--- src/rtl/uart_tx_frame_if.sv ---
// Parallel-side handshake bundle of the UART transmitter: byte, request, frame
// configuration and the busy indication returned by the transmitter.
interface uart_tx_frame_if #(
  parameter int DATA_WIDTH = 8
);
  logic [DATA_WIDTH-1:0] p_data;
  logic                  data_valid;
  logic                  par_en;
  logic                  par_typ;
  logic [5:0]            prescale;
  logic                  busy;

  modport master (
    output p_data, data_valid, par_en, par_typ, prescale,
    input  busy
  );

  modport slave (
    input  p_data, data_valid, par_en, par_typ, prescale,
    output busy
  );
endinterface

--- src/rtl/uart_tx_frame.sv ---
// UART transmitter: start bit, DATA_WIDTH data bits LSB first, optional parity,
// stop bit(s), each held for prescale clocks. UART_TX_STOP2_EN selects two stop bits.
module uart_tx_frame #(
  parameter int DATA_WIDTH = 8
) (
  input  logic             clk,
  input  logic             rst,
  uart_tx_frame_if.slave   tx_if,
  output logic             tx_out
);

  localparam int BW = (DATA_WIDTH > 1) ? $clog2(DATA_WIDTH) : 1;
  localparam logic [BW-1:0] BIT_ONE  = BW'(1);
  localparam logic [BW-1:0] BIT_LAST = BW'(DATA_WIDTH - 1);
`ifdef UART_TX_STOP2_EN
  localparam logic STOP_LAST = 1'b1;
`else
  localparam logic STOP_LAST = 1'b0;
`endif

  typedef enum logic [2:0] {
    IDLE   = 3'd0,
    START  = 3'd1,
    DATA   = 3'd2,
    PARITY = 3'd3,
    STOP   = 3'd4
  } state_t;

  state_t                state_r, state_nxt_s;
  logic [5:0]            cnt_r, cnt_nxt_s;
  logic [BW-1:0]         bit_idx_r, bit_nxt_s;
  logic                  stop_cnt_r, stop_nxt_s;
  logic                  tx_r, tx_nxt_s;
  logic                  busy_r;
  logic                  accept_s;
  logic [DATA_WIDTH-1:0] data_r;
  logic                  par_en_r;
  logic                  par_typ_r;
  logic [5:0]            pre_r;
  logic [5:0]            pm1_s;
  logic                  last_s;

  function automatic logic parity_f(input logic [DATA_WIDTH-1:0] d, input logic odd);
    return (^d) ^ odd;
  endfunction

  // A prescale of 0 behaves as 1, so the terminal edge count is never below 0.
  assign pm1_s  = (pre_r == 6'd0) ? 6'd0 : (pre_r - 6'd1);
  assign last_s = (cnt_r == pm1_s);

  // Next-state, counters and next line level, all derived from registered state.
  always_comb begin
    state_nxt_s = state_r;
    cnt_nxt_s   = cnt_r;
    bit_nxt_s   = bit_idx_r;
    stop_nxt_s  = stop_cnt_r;
    tx_nxt_s    = tx_r;
    accept_s    = 1'b0;
    case (state_r)
      IDLE: begin
        tx_nxt_s  = 1'b1;
        cnt_nxt_s = 6'd0;
        if (tx_if.data_valid) begin
          accept_s    = 1'b1;
          state_nxt_s = START;
          tx_nxt_s    = 1'b0;
        end else begin
          state_nxt_s = IDLE;
        end
      end
      START: begin
        tx_nxt_s = 1'b0;
        if (last_s) begin
          cnt_nxt_s   = 6'd0;
          bit_nxt_s   = {BW{1'b0}};
          state_nxt_s = DATA;
          tx_nxt_s    = data_r[0];
        end else begin
          cnt_nxt_s = cnt_r + 6'd1;
        end
      end
      DATA: begin
        tx_nxt_s = data_r[bit_idx_r];
        if (last_s) begin
          cnt_nxt_s = 6'd0;
          if (bit_idx_r == BIT_LAST) begin
            bit_nxt_s = {BW{1'b0}};
            if (par_en_r) begin
              state_nxt_s = PARITY;
              tx_nxt_s    = parity_f(data_r, par_typ_r);
            end else begin
              state_nxt_s = STOP;
              stop_nxt_s  = 1'b0;
              tx_nxt_s    = 1'b1;
            end
          end else begin
            bit_nxt_s = bit_idx_r + BIT_ONE;
            tx_nxt_s  = data_r[bit_idx_r + BIT_ONE];
          end
        end else begin
          cnt_nxt_s = cnt_r + 6'd1;
        end
      end
      PARITY: begin
        tx_nxt_s = parity_f(data_r, par_typ_r);
        if (last_s) begin
          cnt_nxt_s   = 6'd0;
          state_nxt_s = STOP;
          stop_nxt_s  = 1'b0;
          tx_nxt_s    = 1'b1;
        end else begin
          cnt_nxt_s = cnt_r + 6'd1;
        end
      end
      STOP: begin
        tx_nxt_s = 1'b1;
        if (last_s) begin
          cnt_nxt_s = 6'd0;
          if (stop_cnt_r == STOP_LAST) begin
            state_nxt_s = IDLE;
            stop_nxt_s  = 1'b0;
          end else begin
            stop_nxt_s = 1'b1;
          end
        end else begin
          cnt_nxt_s = cnt_r + 6'd1;
        end
      end
      default: begin
        state_nxt_s = IDLE;
        cnt_nxt_s   = 6'd0;
        bit_nxt_s   = {BW{1'b0}};
        stop_nxt_s  = 1'b0;
        tx_nxt_s    = 1'b1;
      end
    endcase
  end

  // State, counters, registered outputs and the frame snapshot taken on accept.
  always_ff @(posedge clk) begin
    if (rst) begin
      state_r    <= IDLE;
      cnt_r      <= 6'd0;
      bit_idx_r  <= {BW{1'b0}};
      stop_cnt_r <= 1'b0;
      tx_r       <= 1'b1;
      busy_r     <= 1'b0;
      data_r     <= {DATA_WIDTH{1'b0}};
      par_en_r   <= 1'b0;
      par_typ_r  <= 1'b0;
      pre_r      <= 6'd0;
    end else begin
      state_r    <= state_nxt_s;
      cnt_r      <= cnt_nxt_s;
      bit_idx_r  <= bit_nxt_s;
      stop_cnt_r <= stop_nxt_s;
      tx_r       <= tx_nxt_s;
      busy_r     <= (state_nxt_s != IDLE);
      if (accept_s) begin
        data_r    <= tx_if.p_data;
        par_en_r  <= tx_if.par_en;
        par_typ_r <= tx_if.par_typ;
        pre_r     <= tx_if.prescale;
      end else begin
        data_r    <= data_r;
        par_en_r  <= par_en_r;
        par_typ_r <= par_typ_r;
        pre_r     <= pre_r;
      end
    end
  end

  assign tx_out     = tx_r;
  assign tx_if.busy = busy_r;

endmodule

--- src/flat_wrapper.sv ---
// flat-port wrapper written by rule: the top's interface ports become plain ports
module uart_tx_frame_flat 
#(
  parameter int DATA_WIDTH = 8
)
  (clk, rst, tx_out, tx_if_p_data, tx_if_data_valid, tx_if_par_en, tx_if_par_typ, tx_if_prescale, tx_if_busy);
  uart_tx_frame_if #(.DATA_WIDTH(DATA_WIDTH)) tx_if_i ();
  input  logic clk;
  input  logic rst;
  output logic tx_out;
  input wire logic [$bits(tx_if_i.p_data)-1:0] tx_if_p_data;
  input wire logic [$bits(tx_if_i.data_valid)-1:0] tx_if_data_valid;
  input wire logic [$bits(tx_if_i.par_en)-1:0] tx_if_par_en;
  input wire logic [$bits(tx_if_i.par_typ)-1:0] tx_if_par_typ;
  input wire logic [$bits(tx_if_i.prescale)-1:0] tx_if_prescale;
  output wire logic [$bits(tx_if_i.busy)-1:0] tx_if_busy;
  assign tx_if_i.p_data = tx_if_p_data;
  assign tx_if_i.data_valid = tx_if_data_valid;
  assign tx_if_i.par_en = tx_if_par_en;
  assign tx_if_i.par_typ = tx_if_par_typ;
  assign tx_if_i.prescale = tx_if_prescale;
  assign tx_if_busy = tx_if_i.busy;
  uart_tx_frame #(.DATA_WIDTH(DATA_WIDTH)) u_core (.clk(clk), .rst(rst), .tx_if(tx_if_i), .tx_out(tx_out));
endmodule
--- config.mk ---
export PLATFORM = asap7
export DESIGN_NAME = uart_tx_frame_flat
export DESIGN_NICKNAME = d
export VERILOG_FILES = /design/src/rtl/uart_tx_frame_if.sv /design/src/rtl/uart_tx_frame.sv /design/src/flat_wrapper.sv
export SDC_FILE = /design/constraint.sdc
export NUM_CORES = 1
export LEC_CHECK = 0
export ABC_CLOCK_PERIOD_IN_PS = 570
export BUFFER_PORTS_ARGS = -buffer_cell BUFx2_ASAP7_75t_R
export CORE_UTILIZATION = 45
export CORNER = BC
export DETAILED_ROUTE_END_ITERATION = 6
export GPL_ROUTABILITY_DRIVEN = 0
export PLACE_DENSITY = 0.65
export SLEW_MARGIN = 20
export SYNTH_ARGS = -nofsm -noshare
export SYNTH_HDL_FRONTEND = slang
export SYNTH_SLANG_ARGS = --single-unit
--- constraint.sdc ---
# times in ps, capacitances in fF
create_clock -name clk -period 570 [get_ports clk]
set_input_delay 114 -clock clk [delete_from_list [all_inputs] [get_ports clk]]
set_output_delay 114 -clock clk [all_outputs]
set_load 0.5 [all_outputs]
== After elaboration in Yosys (flattened, before gate mapping) ==
Cells that the tools add are included.
Word-level totals
  register bits after elaboration: 31
  latch bits: 0
  RAM bits: 0
  memory bits (read-only): 0
  input bits: 19
  output and inout bits: 2
  logic and storage cells: 75
  memories: 0
Cells by class
  add/subtract/negate cells: 3
  multiply operators: 0
  divide/modulo/power cells: 0
  magnitude comparators: 2
  eq/ne operators: 12
  shift-type cells: 0
  muxes and demuxes: 34
  bitwise operators: 4
  reductions and logical operators: 10
Operator list (number)
  $mux 3: 10
  $mux 1: 17
  $pmux 3 s5: 1
  $ne 2x1->1 const B: 5
  $pmux 3 s3: 1
  $lt 3x4->1 const B: 2
  $pmux 1 s4: 2
  $reduce_xor 8->1: 1
  $add 6x1->6 const B: 1
  $bmux 1 s3: 2
  $eq 3x2->1 const B: 2
  $eq 3x3->1 const B: 2
  $eq 6x6->1: 1
  $logic_not 6->1: 1
  $mux 6: 1
  $reduce_and 6->1: 1
  $reduce_or 3->1: 2
  $sub 6x1->6 const B: 1
  $reduce_or 4->1: 1
  $add 3x1->3 const B: 1
  $eq 3x1->1 const B: 1
  $logic_not 3->1: 1
  $not 1->1: 3
  $reduce_and 3->1: 1
  other kinds (4): 4

== Depth between registers and ports, before layout ==
Gate-level depths: netlist of run 1.
  depth in word-level cells: 6
  mapped depth: 9
  depth with buffers taken out: 7

== Least setup slack after synthesis of run 1 ==
Ideal clock, no wire load.
  path type: reg2reg
  start: reg u_core.pre_r[1]
  end: reg u_core.busy_r (netlist: u_core.tx_if.busy)
  library setup time: 10.1 ps
  arrival: 241.6 ps
  data required time: 559.9 ps
  path slack: 318.3 ps
  stages on the path, launching flop included: 9
  buffers on the path: 1
  clock period less this slack: 251.7 ps
  cells stage by stage: DFFHQNx1 > AND4x2 > AO21x1 > XOR2x2 > OR5x1 > BUFx6f > OR2x6 > OR3x1 > AO33x2
On the way
  cells in the longest elaborated chain, start to end: 6
  elaborated cells on any way between the ends: 10
  classes of those cells: add/sub: 1; eq/ne: 1; mux: 6; reduce/logical: 2
RTL lines
  from (decl): line uart_tx_frame.sv:39  | logic [5:0] pre_r;
  from (signal assigned): line uart_tx_frame.sv:163  | pre_r <= tx_if.prescale;
  from (signal assigned): line uart_tx_frame.sv:168  | pre_r <= pre_r;
  $sub 6x1->6 or $logic_not 6->1 (tied branches): line uart_tx_frame.sv:48  | assign pm1_s = (pre_r == 6'd0) ? 6'd0 : (pre_r - 6'd1);
  $mux 6 (*): line uart_tx_frame.sv:48
  $eq 6x6->1 (*): line uart_tx_frame.sv:49  | assign last_s = (cnt_r == pm1_s);
  $mux 3 (on tied branches)
  $pmux 3 s5 (*): line uart_tx_frame.sv:59  | case (state_r)
  $reduce_bool 3->1 (*): line uart_tx_frame.sv:158  | busy_r <= (state_nxt_s != IDLE);
  to (signal assigned): line uart_tx_frame.sv:158
  to (decl): line uart_tx_frame.sv:34  | logic busy_r;
Mark *: on every way between the ends. The rest lies on a longest branch, timed or not.
A chain may end at the register's enable or synchronous reset.

== Worst setup path in the final report of run 1 ==
  start: reg u_core.pre_r[1]
  end: reg u_core.bit_idx_r[0]
On the way
  cells in the longest elaborated chain, start to end: 5
  elaborated cells on any way between the ends: 7
  classes of those cells: add/sub: 1; eq/ne: 3; mux: 1; reduce/logical: 2
RTL lines
  $sub 6x1->6 or $logic_not 6->1 (tied branches): line uart_tx_frame.sv:48
  $mux 6 (*): line uart_tx_frame.sv:48
  $eq 6x6->1 (*): line uart_tx_frame.sv:49
  $ne 2x1->1 (no source line)
  $reduce_and 3->1 (no source line) (*)
  to (signal assigned): line uart_tx_frame.sv:144  | bit_idx_r <= {BW{1'b0}};
  to (signal assigned): line uart_tx_frame.sv:155  | bit_idx_r <= bit_nxt_s;
  to (decl): line uart_tx_frame.sv:31  | logic [BW-1:0] bit_idx_r, bit_nxt_s;
Marks and branches as above.

==> results of run 1 <==
worst min-delay path, cell delays in order (launching register included):
cell and delay [ps]:
DFFHQNx1 46, NAND2x1 8, AND3x1 12
power groups by stage:
stage	combinational [µW]	sequential, µW	clock (µW)
after floorplan	252	146	0
after global placement	263	151	0
after detailed placement	264	151	0
after CTS	264	148	43.4
after global routing	275	150	46.1
final	264	147	42.9
flip-flops by register name (all words and copies together) (netlist names):
signal and flops:
u_core.cnt_r 6, u_core.state_r 3, u_core.bit_idx_r 3, u_core.tx_if.busy 1
u_core.par_typ_r 1, u_core.par_en_r 1, u_core.pre_r 6, u_core.data_r 8
u_core.tx_out 1
kinds of logic after synthesis:
kind of cell           count (synthesis)
XOR/XNOR                              14
flip-flops                            30
AO/OA/AOI/OAI                         60
buffers and inverters                 36
AND/OR/NAND/NOR                       75
cell usage in the layout, fill, tap and decap left out, types with 2 or more instances in the layout:
cell type,Yosys,routed
NOR2x1,3,3
AND2x2,10,10
OR3x1,8,8
OR2x2,13,13
AOI21x1,5,5
AO221x1,3,3
NAND2x1,17,17
OR5x1,3,3
OA211x2,26,26
AOI211x1,3,3
AO32x1,2,2
AND4x2,2,2
OR4x1,3,3
INVx1,26,26
AO31x2,2,2
OAI21x1,4,4
AO21x1,5,5
XOR2x2,5,5
BUFx2,9,27
DFFHQNx1,30,30
AND3x1,11,11
XNOR2x2,9,9
OA21x2,8,8
area by class of cell:
type | count | share of cell area [%]
multi-input cells | 149 | 55.2
inverters | 26 | 3.78
clock buffers | 7 | 1.70
well taps | 56 | 5.43
flip-flops and latches | 30 | 29.1
repair buffers | 20 | 4.84
per-stage QoR:
step | cells | hold WS [ps]
after detailed placement | 281 | 50.9
after global placement | 281 | 50.9
after global routing | 288 | 53.2
after floorplan | 215 | 48.3
after CTS | 288 | 51.6
final | 288 | 52.1
worst max path at each step:
| stage | startpoint | end | cells past startpoint |
|---|---|---|---|
| 2_1_floorplan | u_core.pre_r[1] | u_core.tx_if.busy | 8 |
| 3_3_place_gp | u_core.pre_r[1] | u_core.bit_idx_r[0] | 7 |
| 3_5_place_dp | u_core.pre_r[1] | u_core.bit_idx_r[0] | 7 |
| 4_1_cts | u_core.pre_r[1] | u_core.bit_idx_r[0] | 7 |
| 5_1_grt | u_core.pre_r[1] | u_core.bit_idx_r[0] | 7 |
| 6_report | u_core.pre_r[1] | u_core.bit_idx_r[0] | 7 |
per-layer routing:
layer	vias up	share of wire (%)	GRT usage [%]
M5	0	4.1	2.79
M4	17	7.5	2.14
M6	0	0	0
M3	95	46	11.6
M1	791	-	-
M7	-	0	0
M2	989	42	14.1
==> impl_metrics.tcl, run 1 <==
set metrics [dict create \
    status "completed" \
    avgSynthCellArea_um2 0.127 \
    cpMaxStageDelayCell "DFFHQNx1" \
    drt_iter0_drc 39 \
    fp.dieH_um 9.79 \
    synth_flop_cell "DFFHQNx1" \
    rows 28 \
    ios 21 \
    die_x_um 9.79 \
    cts.sinks 30 \
    coreArea_um2 58.4 \
    ctsHoldBuffers 0 \
    startpoint_type "flop" \
    ys_types 31 \
    timing.critical_path.required_ps 599 \
    cpLargestDelayFamily "simple AND/OR/NAND/NOR gates" \
    p_int_uw 287 \
    hold_depth 2 \
    drv_cap 0 \
    grt_max_degree 25 \
    slew_headroom_pct 58.5 \
    ir_worst_vdd_mv 2.65 \
    layout_setup_ws_ps 304 \
    rr_startpoint "u_core.pre_r[1]" \
    fmaxAchievable_mhz 3760 \
    synth_comb_area_leader "compound AO/OA/AOI/OAI gates" \
    crit_buf_inv 0 \
    netlist_instances 215 \
    slowest_delay_ps 54 \
    clock_skew_ps 2.92 \
    crit_fanout 8 \
    seqPwrFrac_pct 32.5 \
    fin_area_um2 30.1 \
    regArea_um2 8.75 \
    cts.reportedPaths.clkPinSlew_ps 22 \
    viasPerCell 6.57 \
    tightest_slew_ps 133 \
    post-route-period-util_pct 46.6 \
    r2r_end "u_core.bit_idx_r[0]" \
    wirelength_um 465 \
    cts_made_buffers 5 \
    h-tree-depth 2 \
    dp_hpwl_um 337 \
    drtAntennaViolNets 0 \
    overflow 0 \
    drt-wirelength-per-cell_um 1.61 \
    ys_async_sr_fraction_pct 0 \
    worst_hold_startpoint "u_core.cnt_r[3]" \
    p_sw_uw 167 \
    finalSetupViolCount 0 \
    synthesis.nets 234 \
    yosys.area_share.simple_pct 25.9 \
    dp_slack_ps 302 \
    synthXorXnorAreaFrac_pct 8.23 \
    p_leak_uw 0.0188 \
    multi_input_area_um2 16.6 \
    synth_compound_area_share_pct 26.7 \
    clock_latency_ps 37 \
    critPathCaptureType "flop" \
    yosys_warnings 1 \
    area_growth_pct 10.3 \
    fin_crit_ps 266 \
    ys_seq_area_share_pct 32.1 \
    setup_tns_ps 0 \
    cts_tree "built" \
    netlist_area_um2 27.3 \
    drcViolationCount 0 \
    grt_usage_pct 6.26 \
    critical_path_class "reg -> reg" \
    drive_above_1_share_pct 45.3 \
    synth_top_area_share_pct 32.1 \
    grt_pass1_wl_um 783 \
    wl_m3_um 213 \
    power_frac_comb_pct 58.1 \
    power_uw 454 \
    root_buffer "BUFx2" \
    die_area_um2 95.8 \
    crit_path_cell_trace "AND4x2, AO21x1, XOR2x2, OR5x1, NOR2x1, AND5x1, OA21x2" \
    yosys.area.top_type "DFFHQNx1" \
    initial_utilization_pct 46.8 \
    io_buffers 20 \
    yosysMostFrequentCell "DFFHQNx1" \
    dr_wl_m4_um 35 \
    placed_area_um2 29.6 \
    switching_share_pct 36.9 \
    p_clk_share_pct 9.5 \
    hold_viol 0 \
    vias 1892 \
    worstPathArrival_ps 295 \
    grt_pass1_vias 1773 \
    netlist_top_cells_area "DFFHQNx1, OA211x2, NAND2x1" \
    ctsResizeCount 0 \
    min_path_type "reg -> reg" \
    whs_endpoint "u_core.cnt_r[3]" \
    cts_setup_buffers 0 \
    ff2ff_path_depth 7 \
    clock_path_buffers 2 \
    synth-adder-area-share_pct 0 \
    diodes 0 \
    regToRegSetupSlack_ps 304 \
    synth_common_cells "DFFHQNx1, INVx1, OA211x2" \
    first_pass_iters 4 \
    rsz0062_at_grt "no" \
    powerDensity_nw_per_um2 15100 \
    ys_ff_latch 30 \
    final_util_pct 51.5 \
    maxSlewViolCount 0 \
    wl_m2_um 196 \
    nNetsFinal 251 \
    fillCellCount 299 \
]
No activity file was read; power rests on OpenSTA's default activity.
==> inputs of run 2 (changes only) <==
- ABC_CLOCK_PERIOD_IN_PS: 570 -> 270
- clock period: 570 -> 270 ps (I/O delays scaled with it)
==> impl_metrics.tcl, run 2 (same netlist as run 1, synthesis figures left out) <==
set metrics [dict create \
    startpoint_type "flop" \
    ff2ff_path_depth 7 \
    rows 28 \
    ctsHoldBuffers 0 \
    h-tree-depth 2 \
    cts_tree "built" \
    ir_worst_vdd_mv 6.89 \
    drtAntennaViolNets 0 \
    fmaxAchievable_mhz 3950 \
    wirelength_um 470 \
    cts.reportedPaths.clkPinSlew_ps 22 \
    layout_setup_ws_ps 16.7 \
    regToRegSetupSlack_ps 17 \
    crit_fanout 8 \
    area_growth_pct 13.5 \
    fin_crit_ps 253 \
    grt_pass1_vias 1798 \
    top_register "u_core.data_r" \
    worst_hold_startpoint "rst" \
    critPathCaptureType "flop" \
    nNetsFinal 258 \
    regArea_um2 8.75 \
    dr_wl_m4_um 34 \
    placed_cells 288 \
    powerDensity_nw_per_um2 32600 \
    drt-wirelength-per-cell_um 1.59 \
    power_uw 1010 \
    maxSlewViolCount 0 \
    dp_hpwl_um 345 \
    viasPerCell 6.59 \
    finalSetupViolCount 0 \
    crit_path_cell_trace "AND4x2, AO21x1, XOR2x2, OR5x1, OR2x6, OA211x2, AND2x2" \
    min_path_type "in -> reg" \
    status "completed" \
    tightest_slew_ps 140 \
    io_buffers 20 \
    grt_pass1_wl_um 783 \
    fillCellCount 320 \
    slew_headroom_pct 56.3 \
    first_pass_iters 3 \
    cts_setup_buffers 0 \
    hold_viol 0 \
    drcViolationCount 0 \
    critical_path_class "reg -> reg" \
    fp.dieH_um 9.79 \
    root_buffer "BUFx2" \
    clock_latency_ps 37 \
    post-route-period-util_pct 93.8 \
    slowest_delay_ps 49 \
    whs_endpoint "u_core.state_r[0]" \
    hold_depth 2 \
    wl_m2_um 204 \
    cts_made_buffers 5 \
    vias 1950 \
    drive_above_1_share_pct 47.1 \
    ios 21 \
    die_x_um 9.79 \
    wl_m3_um 218 \
    initial_utilization_pct 46.8 \
    drt_iter0_drc 24 \
    grt_max_degree 24 \
    fin_cells 296 \
    crit_buf_inv 0 \
    p_leak_uw 0.0197 \
    cpLargestDelayFamily "simple AND/OR/NAND/NOR gates" \
    diodes 0 \
    final_common_cell "DFFHQNx1" \
    overflow 0 \
    cpMaxStageDelayCell "OR5x1" \
    coreArea_um2 58.4 \
    setup_tns_ps 0 \
    clock_path_buffers 2 \
    drv_cap 0 \
    largest_registers "u_core.data_r (8), u_core.cnt_r (6), u_core.pre_r (6)" \
    rr_startpoint "u_core.pre_r[2]" \
    multi_input_area_um2 16.6 \
    cts.sinks 30 \
    layout_common_cells "DFFHQNx1, INVx1, OA211x2, BUFx2, NAND2x1" \
    r2r_end "u_core.cnt_r[1]" \
    worstPathArrival_ps 291 \
    die_area_um2 95.8 \
    grt_usage_pct 6.22 \
    clock_skew_ps 2.95 \
    timing.critical_path.required_ps 308 \
    rsz0062_at_grt "no" \
    ctsResizeCount 0 \
    dp_slack_ps 13.1 \
    largest_register_ffs 8 \
]
-- run 2: per-layer routing --
layer	up-vias	part of all wire [%]	global-route usage [%]
M1	806	-	-
M2	1049	43	14.4
M3	82	46	11.6
M4	13	7.2	2.18
M5	0	2.6	2.27
M6	0	0	0
M7	-	0	0
-- run 2: final cells by class --
cell class              count  area share [%]
flip-flops and latches     30            28.2
multi-input cells         149            53.6
clock buffers               8            2.54
inverters                  26            3.67
well taps                  56            5.27
repair buffers             27            6.68
-- run 2: worst max path at each step --
stage	from	endpoint	slack, ps	depth (start not counted)
2_1_floorplan	u_core.pre_r[1]	u_core.tx_if.busy	18	8
3_3_place_gp	u_core.pre_r[2]	u_core.tx_if.busy	15	7
3_5_place_dp	u_core.pre_r[2]	u_core.tx_if.busy	13	7
4_1_cts	u_core.pre_r[2]	u_core.state_r[0]	18	7
5_1_grt	u_core.pre_r[3]	u_core.tx_out	11	7
6_report	u_core.pre_r[2]	u_core.cnt_r[1]	17	7
-- run 2: report_power, final --
part / internal (µW) / switching (µW) / leakage (µW)
combinational: 336 / 251 / 0.0143
sequential: 251 / 49.8 / 0.00485
clock: 63.3 / 59.8 / 0.000576
total: 650 / 360 / 0.0197
-- run 2: per-stage QoR --
step	cell area, µm²	utilization (%)	hold WS [ps]
after global placement	30.2	51.7	50.3
after detailed placement	30.2	51.7	50.4
after global routing	31.0	53.1	23.2
after CTS	31.0	53.1	23.6
after floorplan	27.3	-	48.3
final	31.0	53.1	24.6
==> inputs of run 3 (changes only) <==
- BUFFER_PORTS_ARGS: -buffer_cell BUFx2_ASAP7_75t_R -> default
- DONT_BUFFER_PORTS: default -> 1
- PLACE_DENSITY: 0.65 -> default
==> impl_metrics.tcl, run 3 (same netlist as run 1, synthesis figures left out) <==
set metrics [dict create \
    slew_headroom_pct 57.6 \
    maxSlewViolCount 0 \
    dp_hpwl_um 374 \
    die_area_um2 95.8 \
    powerDensity_nw_per_um2 33900 \
    power_frac_comb_pct 57.6 \
    ctsResizeCount 0 \
    area_growth_pct 8.17 \
    first_pass_iters 3 \
    crit_fanout 8 \
    status "completed" \
    cts_tree "built" \
    multi_input_area_um2 16.6 \
    nNetsFinal 238 \
    viasPerCell 6.98 \
    timing.critical_path.required_ps 307 \
    clock_skew_ps 3.84 \
    grt_pass1_wl_um 809 \
    seqPwrFrac_pct 30.1 \
    dr_wl_m4_um 39 \
    grt_max_degree 24 \
    diodes 0 \
    fin_crit_ps 255 \
    die_x_um 9.79 \
    clock_latency_ps 38 \
    p_int_uw 642 \
    drt-wirelength-per-cell_um 1.76 \
    top_register "u_core.data_r" \
    final_common_cell "DFFHQNx1" \
    worstPathArrival_ps 292 \
    drcViolationCount 0 \
    switching_share_pct 35.9 \
    finalSetupViolCount 0 \
    p_sw_uw 360 \
    cts_made_buffers 5 \
    ctsHoldBuffers 0 \
    fmaxAchievable_mhz 3920 \
    io_buffers 0 \
    drv_cap 0 \
    layout_common_cells "DFFHQNx1, INVx1, OA211x2" \
    critical_path_class "reg -> reg" \
    grt_usage_pct 6.54 \
    setup_tns_ps 0 \
    rsz0062_at_grt "no" \
    cts.sinks 30 \
    coreArea_um2 58.4 \
    drt_iter0_drc 61 \
    rows 28 \
    drive_above_1_share_pct 42.3 \
    cts.reportedPaths.clkPinSlew_ps 23 \
    tightest_slew_ps 136 \
    post-route-period-util_pct 94.5 \
    overflow 0 \
    wl_m3_um 237 \
    vias 1926 \
    drtAntennaViolNets 0 \
    fillCellCount 318 \
    layout_setup_ws_ps 14.9 \
    wirelength_um 487 \
    p_leak_uw 0.0189 \
    largest_register_ffs 8 \
    dp_slack_ps 12.5 \
    clock_path_buffers 2 \
    hold_viol 0 \
    ir_worst_vdd_mv 5.85 \
    critPathCaptureType "flop" \
    p_clk_share_pct 12.3 \
    h-tree-depth 2 \
    startpoint_type "flop" \
    cts_setup_buffers 0 \
    wl_m2_um 199 \
    fp.dieH_um 9.79 \
    grt_pass1_vias 1808 \
    regArea_um2 8.75 \
    min_path_type "in -> reg" \
    ios 21 \
    initial_utilization_pct 46.8 \
    largest_registers "u_core.data_r (8), u_core.cnt_r (6), u_core.pre_r (6)" \
    root_buffer "BUFx2" \
]
## run 3: changes by cell type in the layout (fill, tap and decap cells not counted)
cell,previous run,this run
BUFx2,26,6
## run 3: cell type report
type / instances / area share (%)
clock buffers: 8 / 2.67
inverters: 26 / 3.85
multi-input cells: 149 / 56.2
flip-flops and latches: 30 / 29.6
well taps: 56 / 5.53
repair buffers: 7 / 2.07
## run 3: per-layer routing
layer / up-vias / GRT usage (%) / part of all wire (%)
M1: 766 / - / -
M2: 1049 / 13.9 / 41
M3: 97 / 13.2 / 49
M4: 14 / 2.68 / 8.0
M5: 0 / 1.97 / 2.1
M6: 0 / 0 / 0
M7: - / 0 / 0
## run 3: worst paths after layout
check / start / to / slack, ps / cells past startpoint
min: rst / u_core.state_r[0] / 8 / 1
max: u_core.pre_r[3] / u_core.cnt_r[5] / 15 / 7
min reg2reg: u_core.cnt_r[3] / u_core.cnt_r[3] / 52 / 2
max reg2reg: u_core.pre_r[3] / u_core.cnt_r[5] / 15 / 7
## run 3: critical path, stage by stage, from the launching register on
cell	delay, ps
DFFHQNx1	49
AND4x2	38
AO21x1	18
XOR2x2	19
OR5x1	49
OR2x6	27
OA211x2	34
AND2x2	19
## run 3: power by group through the flow
stage	sequential [µW]	combinational, µW	clock (µW)
final	302	577	123
after global routing	306	600	130
after CTS	302	577	124
after detailed placement	309	576	0
after global placement	308	571	0
after floorplan	308	532	0
## run 3: per-stage QoR
step           power [µW]  hold WS, ps  cells  util (%)  instance area, µm²
6_report             1000         8.18    276      50.6                29.5
4_1_cts              1000         8.29    276      50.6                29.5
3_5_place_dp          885         50.9    268      49.2                28.7
3_3_place_gp          879         50.3    268      49.2                28.7
5_1_grt              1030         5.61    276      50.6                29.5
2_1_floorplan         840         48.3    215         -                27.3
